===== src/rtl/clk3_bcd_counter.sv =====
// clk3_bcd_counter: synchronizes the divided clk3 square wave into the clk50
// domain and counts its rising edges on a NUM_DIGITS-digit BCD counter that
// drives active-low 7-segment displays. Each accepted clk3 rise also produces
// a one-cycle tick strobe. run gates counting; clear forces the count to zero.
// Optional feature macro: CLK3_BCD_DOWN_EN adds a 'down' input that makes the
// counter decrement (0 rolls to 9 with borrow).
module clk3_bcd_counter #(
    parameter int unsigned NUM_DIGITS  = 4,
    parameter int unsigned SYNC_STAGES = 2
) (
    input  logic                      clk50,
    input  logic                      rst_n,
    input  logic                      clk3,
    input  logic                      run,
    input  logic                      clear,
`ifdef CLK3_BCD_DOWN_EN
    input  logic                      down,
`endif
    output logic                      tick,
    output logic                      wrap,
    output logic                      running,
    output logic [4*NUM_DIGITS-1:0]   bcd,
    output logic [7*NUM_DIGITS-1:0]   hex_n
);

    typedef enum logic {
        ST_STOP = 1'b0,
        ST_RUN  = 1'b1
    } state_e;

    logic [SYNC_STAGES-1:0]  clk3_sync_q;
    logic [SYNC_STAGES-1:0]  run_sync_q;
    logic [SYNC_STAGES-1:0]  clear_sync_q;
`ifdef CLK3_BCD_DOWN_EN
    logic [SYNC_STAGES-1:0]  down_sync_q;
`endif
    logic [SYNC_STAGES:0]    fill_q;
    logic                    clk3_dly_q;

    logic                    clk3_s;
    logic                    run_s;
    logic                    clear_s;
    logic                    down_s;
    logic                    primed;
    logic                    rise;

    state_e                  state_q, state_d;
    logic                    tick_q;
    logic                    wrap_q, wrap_d;
    logic [4*NUM_DIGITS-1:0] bcd_q, bcd_d;
    logic [7*NUM_DIGITS-1:0] hex_q, hex_d;

    // Active-low segment pattern {g,f,e,d,c,b,a}; non-BCD codes blank the digit.
    function automatic logic [6:0] seg7(input logic [3:0] d);
        logic [6:0] s;
        case (d)
            4'd0:    s = 7'h40;
            4'd1:    s = 7'h79;
            4'd2:    s = 7'h24;
            4'd3:    s = 7'h30;
            4'd4:    s = 7'h19;
            4'd5:    s = 7'h12;
            4'd6:    s = 7'h02;
            4'd7:    s = 7'h78;
            4'd8:    s = 7'h00;
            4'd9:    s = 7'h10;
            default: s = 7'h7F;
        endcase
        return s;
    endfunction

    assign clk3_s  = clk3_sync_q[SYNC_STAGES-1];
    assign run_s   = run_sync_q[SYNC_STAGES-1];
    assign clear_s = clear_sync_q[SYNC_STAGES-1];
`ifdef CLK3_BCD_DOWN_EN
    assign down_s  = down_sync_q[SYNC_STAGES-1];
`else
    assign down_s  = 1'b0;
`endif

    // The edge detector is only trusted once the synchronizer and clk3_dly_q
    // hold real samples, so a clk3 already high at reset release is not
    // mistaken for a rising edge.
    assign primed = fill_q[SYNC_STAGES];
    assign rise   = clk3_s & ~clk3_dly_q & primed;

    // Synchronizer chains, post-reset fill tracker and edge-detect delay flop.
    always_ff @(posedge clk50 or negedge rst_n) begin
        if (!rst_n) begin
            clk3_sync_q  <= '0;
            run_sync_q   <= '0;
            clear_sync_q <= '0;
`ifdef CLK3_BCD_DOWN_EN
            down_sync_q  <= '0;
`endif
            fill_q       <= '0;
            clk3_dly_q   <= 1'b0;
        end else begin
            clk3_sync_q  <= {clk3_sync_q[SYNC_STAGES-2:0], clk3};
            run_sync_q   <= {run_sync_q[SYNC_STAGES-2:0], run};
            clear_sync_q <= {clear_sync_q[SYNC_STAGES-2:0], clear};
`ifdef CLK3_BCD_DOWN_EN
            down_sync_q  <= {down_sync_q[SYNC_STAGES-2:0], down};
`endif
            fill_q       <= {fill_q[SYNC_STAGES-1:0], 1'b1};
            clk3_dly_q   <= clk3_s;
        end
    end

    // Run/stop FSM next state.
    always_comb begin
        state_d = state_q;
        case (state_q)
            ST_STOP: if (run_s)  state_d = ST_RUN;
            ST_RUN:  if (!run_s) state_d = ST_STOP;
            default: state_d = ST_STOP;
        endcase
    end

    // Count next state: clear wins, then a tick while in RUN steps the counter.
    always_comb begin
        logic       carry;
        logic [3:0] digit;
        logic [3:0] nd;
        bcd_d  = bcd_q;
        wrap_d = 1'b0;
        carry  = 1'b1;
        digit  = '0;
        nd     = '0;
        if (clear_s) begin
            bcd_d = '0;
        end else if (rise && (state_q == ST_RUN)) begin
            for (int unsigned i = 0; i < NUM_DIGITS; i++) begin
                digit = bcd_q[4*i +: 4];
                nd    = digit;
                if (carry) begin
                    if (down_s) begin
                        if (digit == 4'd0) begin
                            nd    = 4'd9;
                            carry = 1'b1;
                        end else if (digit > 4'd9) begin
                            nd    = 4'd8;
                            carry = 1'b0;
                        end else begin
                            nd    = digit - 4'd1;
                            carry = 1'b0;
                        end
                    end else begin
                        if (digit >= 4'd9) begin
                            nd    = 4'd0;
                            carry = 1'b1;
                        end else begin
                            nd    = digit + 4'd1;
                            carry = 1'b0;
                        end
                    end
                end
                bcd_d[4*i +: 4] = nd;
            end
            wrap_d = carry;
        end
    end

    // Segment patterns follow the next-state count so they update with bcd.
    always_comb begin
        hex_d = '0;
        for (int unsigned i = 0; i < NUM_DIGITS; i++) begin
            hex_d[7*i +: 7] = seg7(bcd_d[4*i +: 4]);
        end
    end

    // Output and state registers.
    always_ff @(posedge clk50 or negedge rst_n) begin
        if (!rst_n) begin
            state_q <= ST_STOP;
            tick_q  <= 1'b0;
            wrap_q  <= 1'b0;
            bcd_q   <= '0;
            hex_q   <= {NUM_DIGITS{7'h40}};
        end else begin
            state_q <= state_d;
            tick_q  <= rise;
            wrap_q  <= wrap_d;
            bcd_q   <= bcd_d;
            hex_q   <= hex_d;
        end
    end

    assign tick    = tick_q;
    assign wrap    = wrap_q;
    assign running = (state_q == ST_RUN);
    assign bcd     = bcd_q;
    assign hex_n   = hex_q;

endmodule

===== config.mk =====
export PLATFORM = asap7
export DESIGN_NAME = clk3_bcd_counter
export DESIGN_NICKNAME = d
export VERILOG_FILES = /design/src/rtl/clk3_bcd_counter.sv
export SDC_FILE = /design/constraint.sdc
export NUM_CORES = 1
export LEC_CHECK = 0
export ABC_AREA = 1
export ABC_CLOCK_PERIOD_IN_PS = 654
export BUFFER_PORTS_ARGS = -buffer_cell BUFx3_ASAP7_75t_R
export CORE_ASPECT_RATIO = 1.75
export CORE_MARGIN = 1
export CORE_UTILIZATION = 45
export CORNER = TC
export DETAILED_ROUTE_END_ITERATION = 8
export GPL_TIMING_DRIVEN = 0
export PLACE_DENSITY = 0.73
export REMOVE_ABC_BUFFERS = 1
export SYNTH_ARGS = -nofsm -noshare
export SYNTH_HDL_FRONTEND = slang
export SYNTH_SLANG_ARGS = --single-unit

===== constraint.sdc =====
# times in ps, capacitances in fF
create_clock -name clk50 -period 654 [get_ports clk50]
set_input_delay 130.8 -clock clk50 [delete_from_list [all_inputs] [get_ports clk50]]
set_output_delay 130.8 -clock clk50 [all_outputs]
set_load 0.5 [all_outputs]

==> results.toml, run 1 <==
[critical_path]
worstPathRequired_ps = 698
critPathMostFrequentCell = "OAI21x1"
endpoint_kind = "register"
critPathSlowestCell = "AND4x1"
worstPathArrival_ps = 414
critical-path-max-stage-delay_ps = 82
crit_type = "reg -> reg"
crit_fanout = 9
worstPathCellList = "INVx3 -> AND4x1 -> NAND3x1 -> NAND2x2 -> INVx2 -> OAI21x1 -> OAI21x1 -> XOR2x2"
worstSetupStartpointType = "register"
reg2reg_depth = 8

[logic_synthesis]
synthesis.area_um2 = 44.0
synth_most_common_cell = "INVx1"
ys_warn_count = 1
synth_common_cells = "INVx1, DFFASRHQNx1, NAND2x1, OAI21x1, NOR2x1"
yosys_register_bits = 57
synth_top_area_share_pct = 49.1
yosysSeqAreaShare_pct = 49.1
ys_dominant_reg_cell = "DFFASRHQNx1"
synthCells = 310
syn_area_per_cell_um2 = 0.142
async_flop_share_pct = 100
yosysTopAreaCell = "DFFASRHQNx1"
netlist_top_cells_area = "DFFASRHQNx1, OAI21x1, NAND2x1"
synth_cell_types = 25

[timing]
hold_violations = 0
worstMarginPinSlew_ps = 172
fin_setup_tns_ps = 0
fmax_mhz = 2700
setup_viol = 0
rsz0062_at_grt = "no"
finalCritPeriodShare_pct = 56.5
fin_crit_ps = 370
max_slew_margin_pct = 46.4
slew_violations = 0
skew_ps = 4.02

[pwr]
pwr_density_cell_nw_per_um2 = 2850
ir_drop_v = 0.000712
p_total_w = 0.000158
p_leak_nw = 44.5

[floorplan]
start_util_pct = 45.6
pin_count = 52
fp-row-count = 48
die_area_um2 = 143
die_x_um = 9.48
core-area_um2 = 96.6
die_height_um = 15.1

[cells_and_area]
fin_cells = 527
antennaDiodeCount = 0
nNetsFinal = 431
filler_cell_count = 556
fin_util_pct = 57.3
final_area_um2 = 55.3
drive_gt1_share_pct = 27.6
area_growth_pct = 25.6

[clock_tree]
cts.clk_slew.worst_paths_ps = 21
post-cts-setup-buffers = 0
cts_tree = "built"
cts_buffers = 9
clk_latency_ps = 62
ctsResizeCount = 0
cts-root-buf = "BUFx4"
clock_path_buffers = 2
htreeDepth = 3
cts_hold_buffers = 0
cts.sinks = 57

[route]
vias_per_cell = 5.03
dr.pass1.iters = 2
drt_first_iter_violations = 39
wl_per_cell_um = 1.27
final_antenna_net_count = 0
drt-m2-wl_um = 184
vias = 2653
wl_um = 668
wl_m3_um = 400
wl_m4_um = 50
drc = 0

[status]
outcome = "finished clean"

[worst_hold_path]
min_path_cells = 1
hp-class = "reg -> reg"

[global_route]
grt.overflow.total = 0
grt_pass1_wl_um = 1170
grt_start_max_net_pins = 58
grt_pass1_vias = 2781
track_usage_pct = 6.55

[placed_design]
placed_cells = 511
numPortBuffers = 51
place_congestion = 0.503
place_area_um2 = 53.5
dp_hpwl_um = 547

[job]
cap_viol_max_count = 0
[metal layers]
metal  share of wire, %  vias up  GRT usage, %
M7                    0        -             0
M6                    0        0             0
M5                  4.9        0          3.37
M4                  7.5       44          2.50
M3                   60       97          15.5
M2                   28     1414          10.2
M1                    -     1098             -
[critical path: cells and delay by family, from the launching register on]
kind,cells,cell delay (ps)
buf+inv,2,30
simple gates,3,159
compound gates,2,52
flops,1,66
xor+xnor,1,38
[layout make-up]
cell class	count	area, um^2	area share, %
Multi-Input combinational cell	165	18.1	32.7
Inverter	84	4.05	7.33
Timing Repair Buffer	51	4.46	8.07
Clock inverter	5	0.437	0.791
Tap cell	96	2.80	5.06
Clock buffer	11	1.33	2.40
Tie cell	58	2.54	4.59
Sequential cell	57	21.6	39.1
[cell families after synthesis]
kind of cell / after synthesis / share of synthesized area (%)
AND/OR/NAND/NOR: 104 / 24.1
other: 1 / 0.0993
flip-flops: 57 / 49.1
buffers and inverters: 87 / 9.80
AO/OA/AOI/OAI: 52 / 13.6
XOR/XNOR: 9 / 3.28
[where the power goes]
group          leakage (nW)  internal [W]  switching, W
registers              8.73     0.0000644   0.000000864
clock network          2.20     0.0000411     0.0000416
logic                  33.6    0.00000226    0.00000729
[flip-flops by register name, summed over array words and instances (netlist names)]
register / cells
clk3_dly_q: 1
tick: 1
run_sync_q: 2
hex_n: 28
clk3_sync_q: 2
fill_q: 3
wrap: 1
running: 1
clear_sync_q: 2
bcd: 16
[cells in the final DEF, fill, tap and decap left out, types with 2 or more instances in the layout]
master | netlist | routed
TIEHIx1 | 1 | 58
INVx4 | 2 | 3
INVx3 | 2 | 4
NOR3x1 | 3 | 3
NOR2x1 | 23 | 23
NAND3x1 | 7 | 7
AND4x1 | 2 | 2
AND3x1 | 4 | 4
INVx2 | 16 | 16
XOR2x2 | 9 | 9
INVx1 | 64 | 64
NOR2x2 | 4 | 4
AOI21x1 | 10 | 10
OAI21x1 | 35 | 35
NAND2x2 | 7 | 7
AO21x1 | 3 | 3
NAND2x1 | 41 | 41
INVx5 | 0 | 2
BUFx3 | 3 | 51
OR3x1 | 4 | 4
OA21x2 | 2 | 2
BUFx10 | 0 | 2
OA22x2 | 2 | 2
DFFASRHQNx1 | 57 | 57
BUFx4 | 0 | 9
AND2x2 | 7 | 7
[path summary, 6_finish.rpt]
kind | from | endpoint | slack [ps]
hold reg to reg | clear_sync_q[0] | clear_sync_q[1] | 44
min in group asynchronous | rst_n | hex_n[15] | 92
hold / removal | clear_sync_q[0] | clear_sync_q[1] | 44
setup / recovery | running | hex_n[14] | 284
setup reg to reg | running | hex_n[14] | 284
max in group asynchronous | rst_n | hex_n[6] | 479
[through the flow]
stage,setup slack (ps),hold WS (ps)
after detailed placement,289,47.1
final,284,43.8
after floorplan,318,46.6
after global placement,290,46.7
after global routing,271,44.9
after CTS,283,43.7
(Power assumes the default switching activity.)
==> run 2, diff against run 1 <==
--- a/config.mk
+++ b/config.mk
@@ -6,7 +6,7 @@
 export NUM_CORES = 1
 export LEC_CHECK = 0
 export ABC_AREA = 1
-export ABC_CLOCK_PERIOD_IN_PS = 654
+export ABC_CLOCK_PERIOD_IN_PS = 340
 export BUFFER_PORTS_ARGS = -buffer_cell BUFx3_ASAP7_75t_R
 export CORE_ASPECT_RATIO = 1.75
 export CORE_MARGIN = 1
@@ -14,7 +14,7 @@
 export CORNER = TC
 export DETAILED_ROUTE_END_ITERATION = 8
 export GPL_TIMING_DRIVEN = 0
-export PLACE_DENSITY = 0.73
+export PLACE_DENSITY = 0.75
 export REMOVE_ABC_BUFFERS = 1
 export SYNTH_ARGS = -nofsm -noshare
 export SYNTH_HDL_FRONTEND = slang
==> constraint.sdc (replaced) <==
# times in ps, capacitances in fF
create_clock -name clk50 -period 340 [get_ports clk50]
set_input_delay 68 -clock clk50 [delete_from_list [all_inputs] [get_ports clk50]]
set_output_delay 68 -clock clk50 [all_outputs]
set_load 0.5 [all_outputs]
==> results.toml, run 2 (synthesis gave the netlist of run 1 again) <==
[critical_path]
worstPathCellList = "INVx4 -> OAI21x1 -> NOR2x2 -> BUFx6f -> NAND3x2 -> XOR2x2 -> NAND2x2 -> INVx2 -> OR3x1 -> NAND2x1"
crit_fanout = 5
worstPathArrival_ps = 375
worstSetupStartpointType = "register"
crit_type = "reg -> reg"
critical-path-max-stage-delay_ps = 71
critPathSlowestCell = "DFFASRHQNx1"
endpoint_kind = "register"
worstPathRequired_ps = 381

[timing]
skew_ps = 4.04
setup_viol = 0
hold_violations = 0
slew_violations = 0
fmax_mhz = 3000
worstMarginPinSlew_ps = 220
finalCritPeriodShare_pct = 98.1
fin_crit_ps = 334
fin_setup_tns_ps = 0
rsz0062_at_grt = "yes"
max_slew_margin_pct = 31.4

[route]
vias = 2875
vias_per_cell = 5.17
wl_m3_um = 438
wl_per_cell_um = 1.31
drc = 0
final_antenna_net_count = 0
dr.pass1.iters = 2
drt_first_iter_violations = 19
drt-m2-wl_um = 196
wl_um = 731
wl_m4_um = 62

[clock_tree]
cts_hold_buffers = 0
htreeDepth = 3
cts.clk_slew.worst_paths_ps = 19
cts_buffers = 9
clk_latency_ps = 61
cts.sinks = 57
cts-root-buf = "BUFx4"
clock_path_buffers = 2
cts_tree = "built"

[global_route]
grt.overflow.total = 0
grt_pass1_wl_um = 1200
grt_start_max_net_pins = 58
grt_pass1_vias = 2765
use_m4_pct = 2.85
use_m3_pct = 16.0
grt-busiest-layer = "M3"
track_usage_pct = 6.71
grt.m2_usage_pct = 10.3

[cells_and_area]
drive_gt1_share_pct = 33.9
area_growth_pct = 33.2
largest_reg_flops = 28
layout_common_cells = "BUFx3, INVx1, TIEHIx1, DFFASRHQNx1, NAND2x1"
final_area_um2 = 58.7
filler_cell_count = 523
multi_input_area_um2 = 18.6
nNetsFinal = 460
final_common_cell = "BUFx3"
antennaDiodeCount = 0
regArea_um2 = 21.6
fin_util_pct = 60.7

[floorplan]
fp-row-count = 48
pin_count = 52
die_x_um = 9.48
core-area_um2 = 96.6
die_height_um = 15.1
die_area_um2 = 143
start_util_pct = 45.6

[pwr]
pwr_density_cell_nw_per_um2 = 5370
p_leak_nw = 51.3
ir_drop_v = 0.00191

[placed_design]
numPortBuffers = 51
place_area_um2 = 53.5
place_congestion = 0.509
dp_hpwl_um = 557

[status]
outcome = "finished clean"

[job]
cap_viol_max_count = 0

[worst_hold_path]
hp-class = "in -> reg"
run 2: power breakdown:
group	switching (W)	internal, W	total [W]
sequential	0.00000166	0.000124	0.000126
combinational	0.0000148	0.00000581	0.0000207
clock	0.0000686	0.000100	0.000169
run 2: per-stage QoR:
step	worst slack, ps	total power (W)	hold slack [ps]	std cells
final	6.31	0.000315	5.47	556
after detailed placement	-25.8	0.000148	47.4	511
after floorplan	3.97	0.000141	41.3	364
after CTS	-0.298	0.000315	3.55	534
after global routing	-2.94	0.000325	0.259	556
after global placement	-23.1	0.000148	46.7	511
run 2: layout make-up:
type,instances,area share [%]
clock buffers,15,3.18
clock inverters,1,0.124
inverters,84,6.96
multi-input cells,165,31.7
flip-flops and latches,57,36.8
well taps,96,4.77
tie cells,58,4.33
repair buffers,80,12.1
run 2: worst max-delay path, delay by kind of cell (launching register included):
kind | cells | cell delay, ps
compound gates | 1 | 32
buf+inv | 3 | 52
simple gates | 5 | 120
xor+xnor | 1 | 36
flops | 1 | 71
run 2: final timing paths:
path,startpoint,cells after the start,to,slack [ps]
setup reg to reg,bcd[0],10,hex_n[23],6
max in group asynchronous,rst_n,1,hex_n[27],207
hold / removal,clk3,1,clk3_sync_q[0],5
setup / recovery,bcd[0],10,hex_n[23],6
min in group asynchronous,rst_n,1,hex_n[15],16
hold reg to reg,fill_q[1],1,fill_q[2],43
run 2: repair_timing:
action                     CTS  global route
setup endpoints to repair   23            20
resized for setup            2             8
pin swaps                    5            13
setup buffers                7            22
cloned                       0             0
run 2: per-layer routing:
metal  vias up  part of all wire, %
M4          42                  8.5
M6           0                    0
M2        1557                   27
M1        1155                    -
M7           -                    0
M5           0                  4.5
M3         121                   60
==> run 3, diff against run 2 <==
--- a/config.mk
+++ b/config.mk
@@ -14,6 +14,7 @@
 export CORNER = TC
 export DETAILED_ROUTE_END_ITERATION = 8
 export GPL_TIMING_DRIVEN = 0
+export MAX_ROUTING_LAYER = M5
 export PLACE_DENSITY = 0.75
 export REMOVE_ABC_BUFFERS = 1
 export SYNTH_ARGS = -nofsm -noshare
==> results.toml, run 3 (synthesis gave the netlist of run 1 again) <==
[timing]
max_slew_margin_pct = 31.6
worstMarginPinSlew_ps = 219
setup_viol = 0
fmax_mhz = 3000
skew_ps = 4.10
hold_violations = 0
setup_slack_ps = 6.57
rsz0062_at_grt = "yes"
finalCritPeriodShare_pct = 98.1
slew_violations = 0
fin_crit_ps = 333

[route]
vias = 2860
wl_per_cell_um = 1.31
final_antenna_net_count = 0
wl_m3_um = 434
vias_per_cell = 5.14
dr.pass1.iters = 2
wl_um = 729
drc = 0
drt-m2-wl_um = 200
drt_first_iter_violations = 18
wl_m4_um = 58

[clock_tree]
cts.clk_slew.worst_paths_ps = 19
cts.sinks = 57
cts_tree = "built"
cts-root-buf = "BUFx4"
clock_path_buffers = 2
cts_buffers = 9
clk_latency_ps = 61
htreeDepth = 3

[global_route]
grt_pass1_vias = 2754
grt_pass1_wl_um = 1200
use_m4_pct = 2.56
grt.m2_usage_pct = 10.6
grt-busiest-layer = "M3"
grt_start_max_net_pins = 58
use_m3_pct = 15.9
grt.overflow.total = 0
track_usage_pct = 8.74

[pwr]
ir_drop_v = 0.00191
pwr_density_cell_nw_per_um2 = 5370
p_leak_nw = 51.3

[cells_and_area]
regArea_um2 = 21.6
final_area_um2 = 58.7
drive_gt1_share_pct = 33.9
filler_cell_count = 523
largest_reg_flops = 28
multi_input_area_um2 = 18.6
nNetsFinal = 460
layout_common_cells = "BUFx3, INVx1, TIEHIx1, DFFASRHQNx1, NAND2x1"
area_growth_pct = 33.2
final_common_cell = "BUFx3"
fin_util_pct = 60.7
antennaDiodeCount = 0

[critical_path]
timing.rr.end = "hex_n[23]"
cp-startpoint = "bcd[0]"
worstReg2RegStart = "bcd[0]"
worstPathArrival_ps = 375
reg2reg_depth = 10
r2r_slack_ps = 7
worstPathRequired_ps = 381
worstSetupStartpointType = "register"
endpoint_kind = "register"
crit_end = "hex_n[23]"
crit_fanout = 5
crit_type = "reg -> reg"

[placed_design]
place_congestion = 0.568
dp_slack_ps = -25.9
dp_hpwl_um = 557
place_area_um2 = 53.5
numPortBuffers = 51

[floorplan]
start_util_pct = 45.6
core-area_um2 = 96.6
fp-row-count = 48
pin_count = 52
die_height_um = 15.1
die_x_um = 9.48
die_area_um2 = 143

[worst_hold_path]
hp-class = "in -> reg"

[job]
cap_viol_max_count = 0

[status]
outcome = "finished clean"
-- run 3: stage by stage --
step / hold slack [ps] / power (W) / TNS, ps / instances
finish: 5.41 / 0.000315 / 0 / 556
detailed placement: 47.4 / 0.000148 / -338 / 511
floorplan: 41.3 / 0.000141 / 0 / 364
global route: 0.554 / 0.000325 / -7.89 / 556
global placement: 46.7 / 0.000148 / -227 / 511
CTS: 3.53 / 0.000315 / -0.402 / 534
-- run 3: worst max-delay path, stage by stage (launching register included) --
cell,delay [ps]
DFFASRHQNx1,71
INVx4,14
OAI21x1,32
NOR2x2,33
BUFx6f,26
NAND3x2,17
XOR2x2,36
NAND2x2,25
INVx2,12
OR3x1,30
NAND2x1,15
-- run 3: layer usage --
layer / share of wire [%] / up-vias
M2: 27 / 1544
M4: 8.0 / 43
M7: 0 / -
M3: 60 / 118
M6: 0 / 0
M1: - / 1155
M5: 4.8 / 0
-- run 3: worst min-delay path by stage --
stage                    startpoint         endpoint  slack [ps]  depth (start not counted)
floorplan                     rst_n        hex_n[13]          41                          0
global placement          fill_q[1]        fill_q[2]          47                          1
detailed placement  clear_sync_q[0]  clear_sync_q[1]          47                          1
CTS                            clk3   clk3_sync_q[0]           4                          1
global route                   clk3   clk3_sync_q[0]         0.6                          1
finish                         clk3   clk3_sync_q[0]           5                          1
-- run 3: layout make-up --
| type | count | area share [%] |
|---|---|---|
| Multi-Input combinational cell | 165 | 31.7 |
| Clock inverter | 1 | 0.124 |
| Inverter | 84 | 6.96 |
| Sequential cell | 57 | 36.8 |
| Timing Repair Buffer | 80 | 12.1 |
| Tie cell | 58 | 4.33 |
| Clock buffer | 15 | 3.18 |
| Tap cell | 96 | 4.77 |
-- run 3: where the power goes --
part           switching, W  internal [W]
Combinational     0.0000148    0.00000581
Sequential       0.00000165      0.000124
Clock             0.0000687      0.000100
Total             0.0000851      0.000230
-- run 3: repair_timing --
action	4_1_cts	5_1_grt
gates resized for setup	2	8
hold endpoints to repair	0	0
pin swaps	5	13
endpoints found under the setup margin	23	20
gates cloned	0	0
hold buffers	0	0
setup buffers	7	22
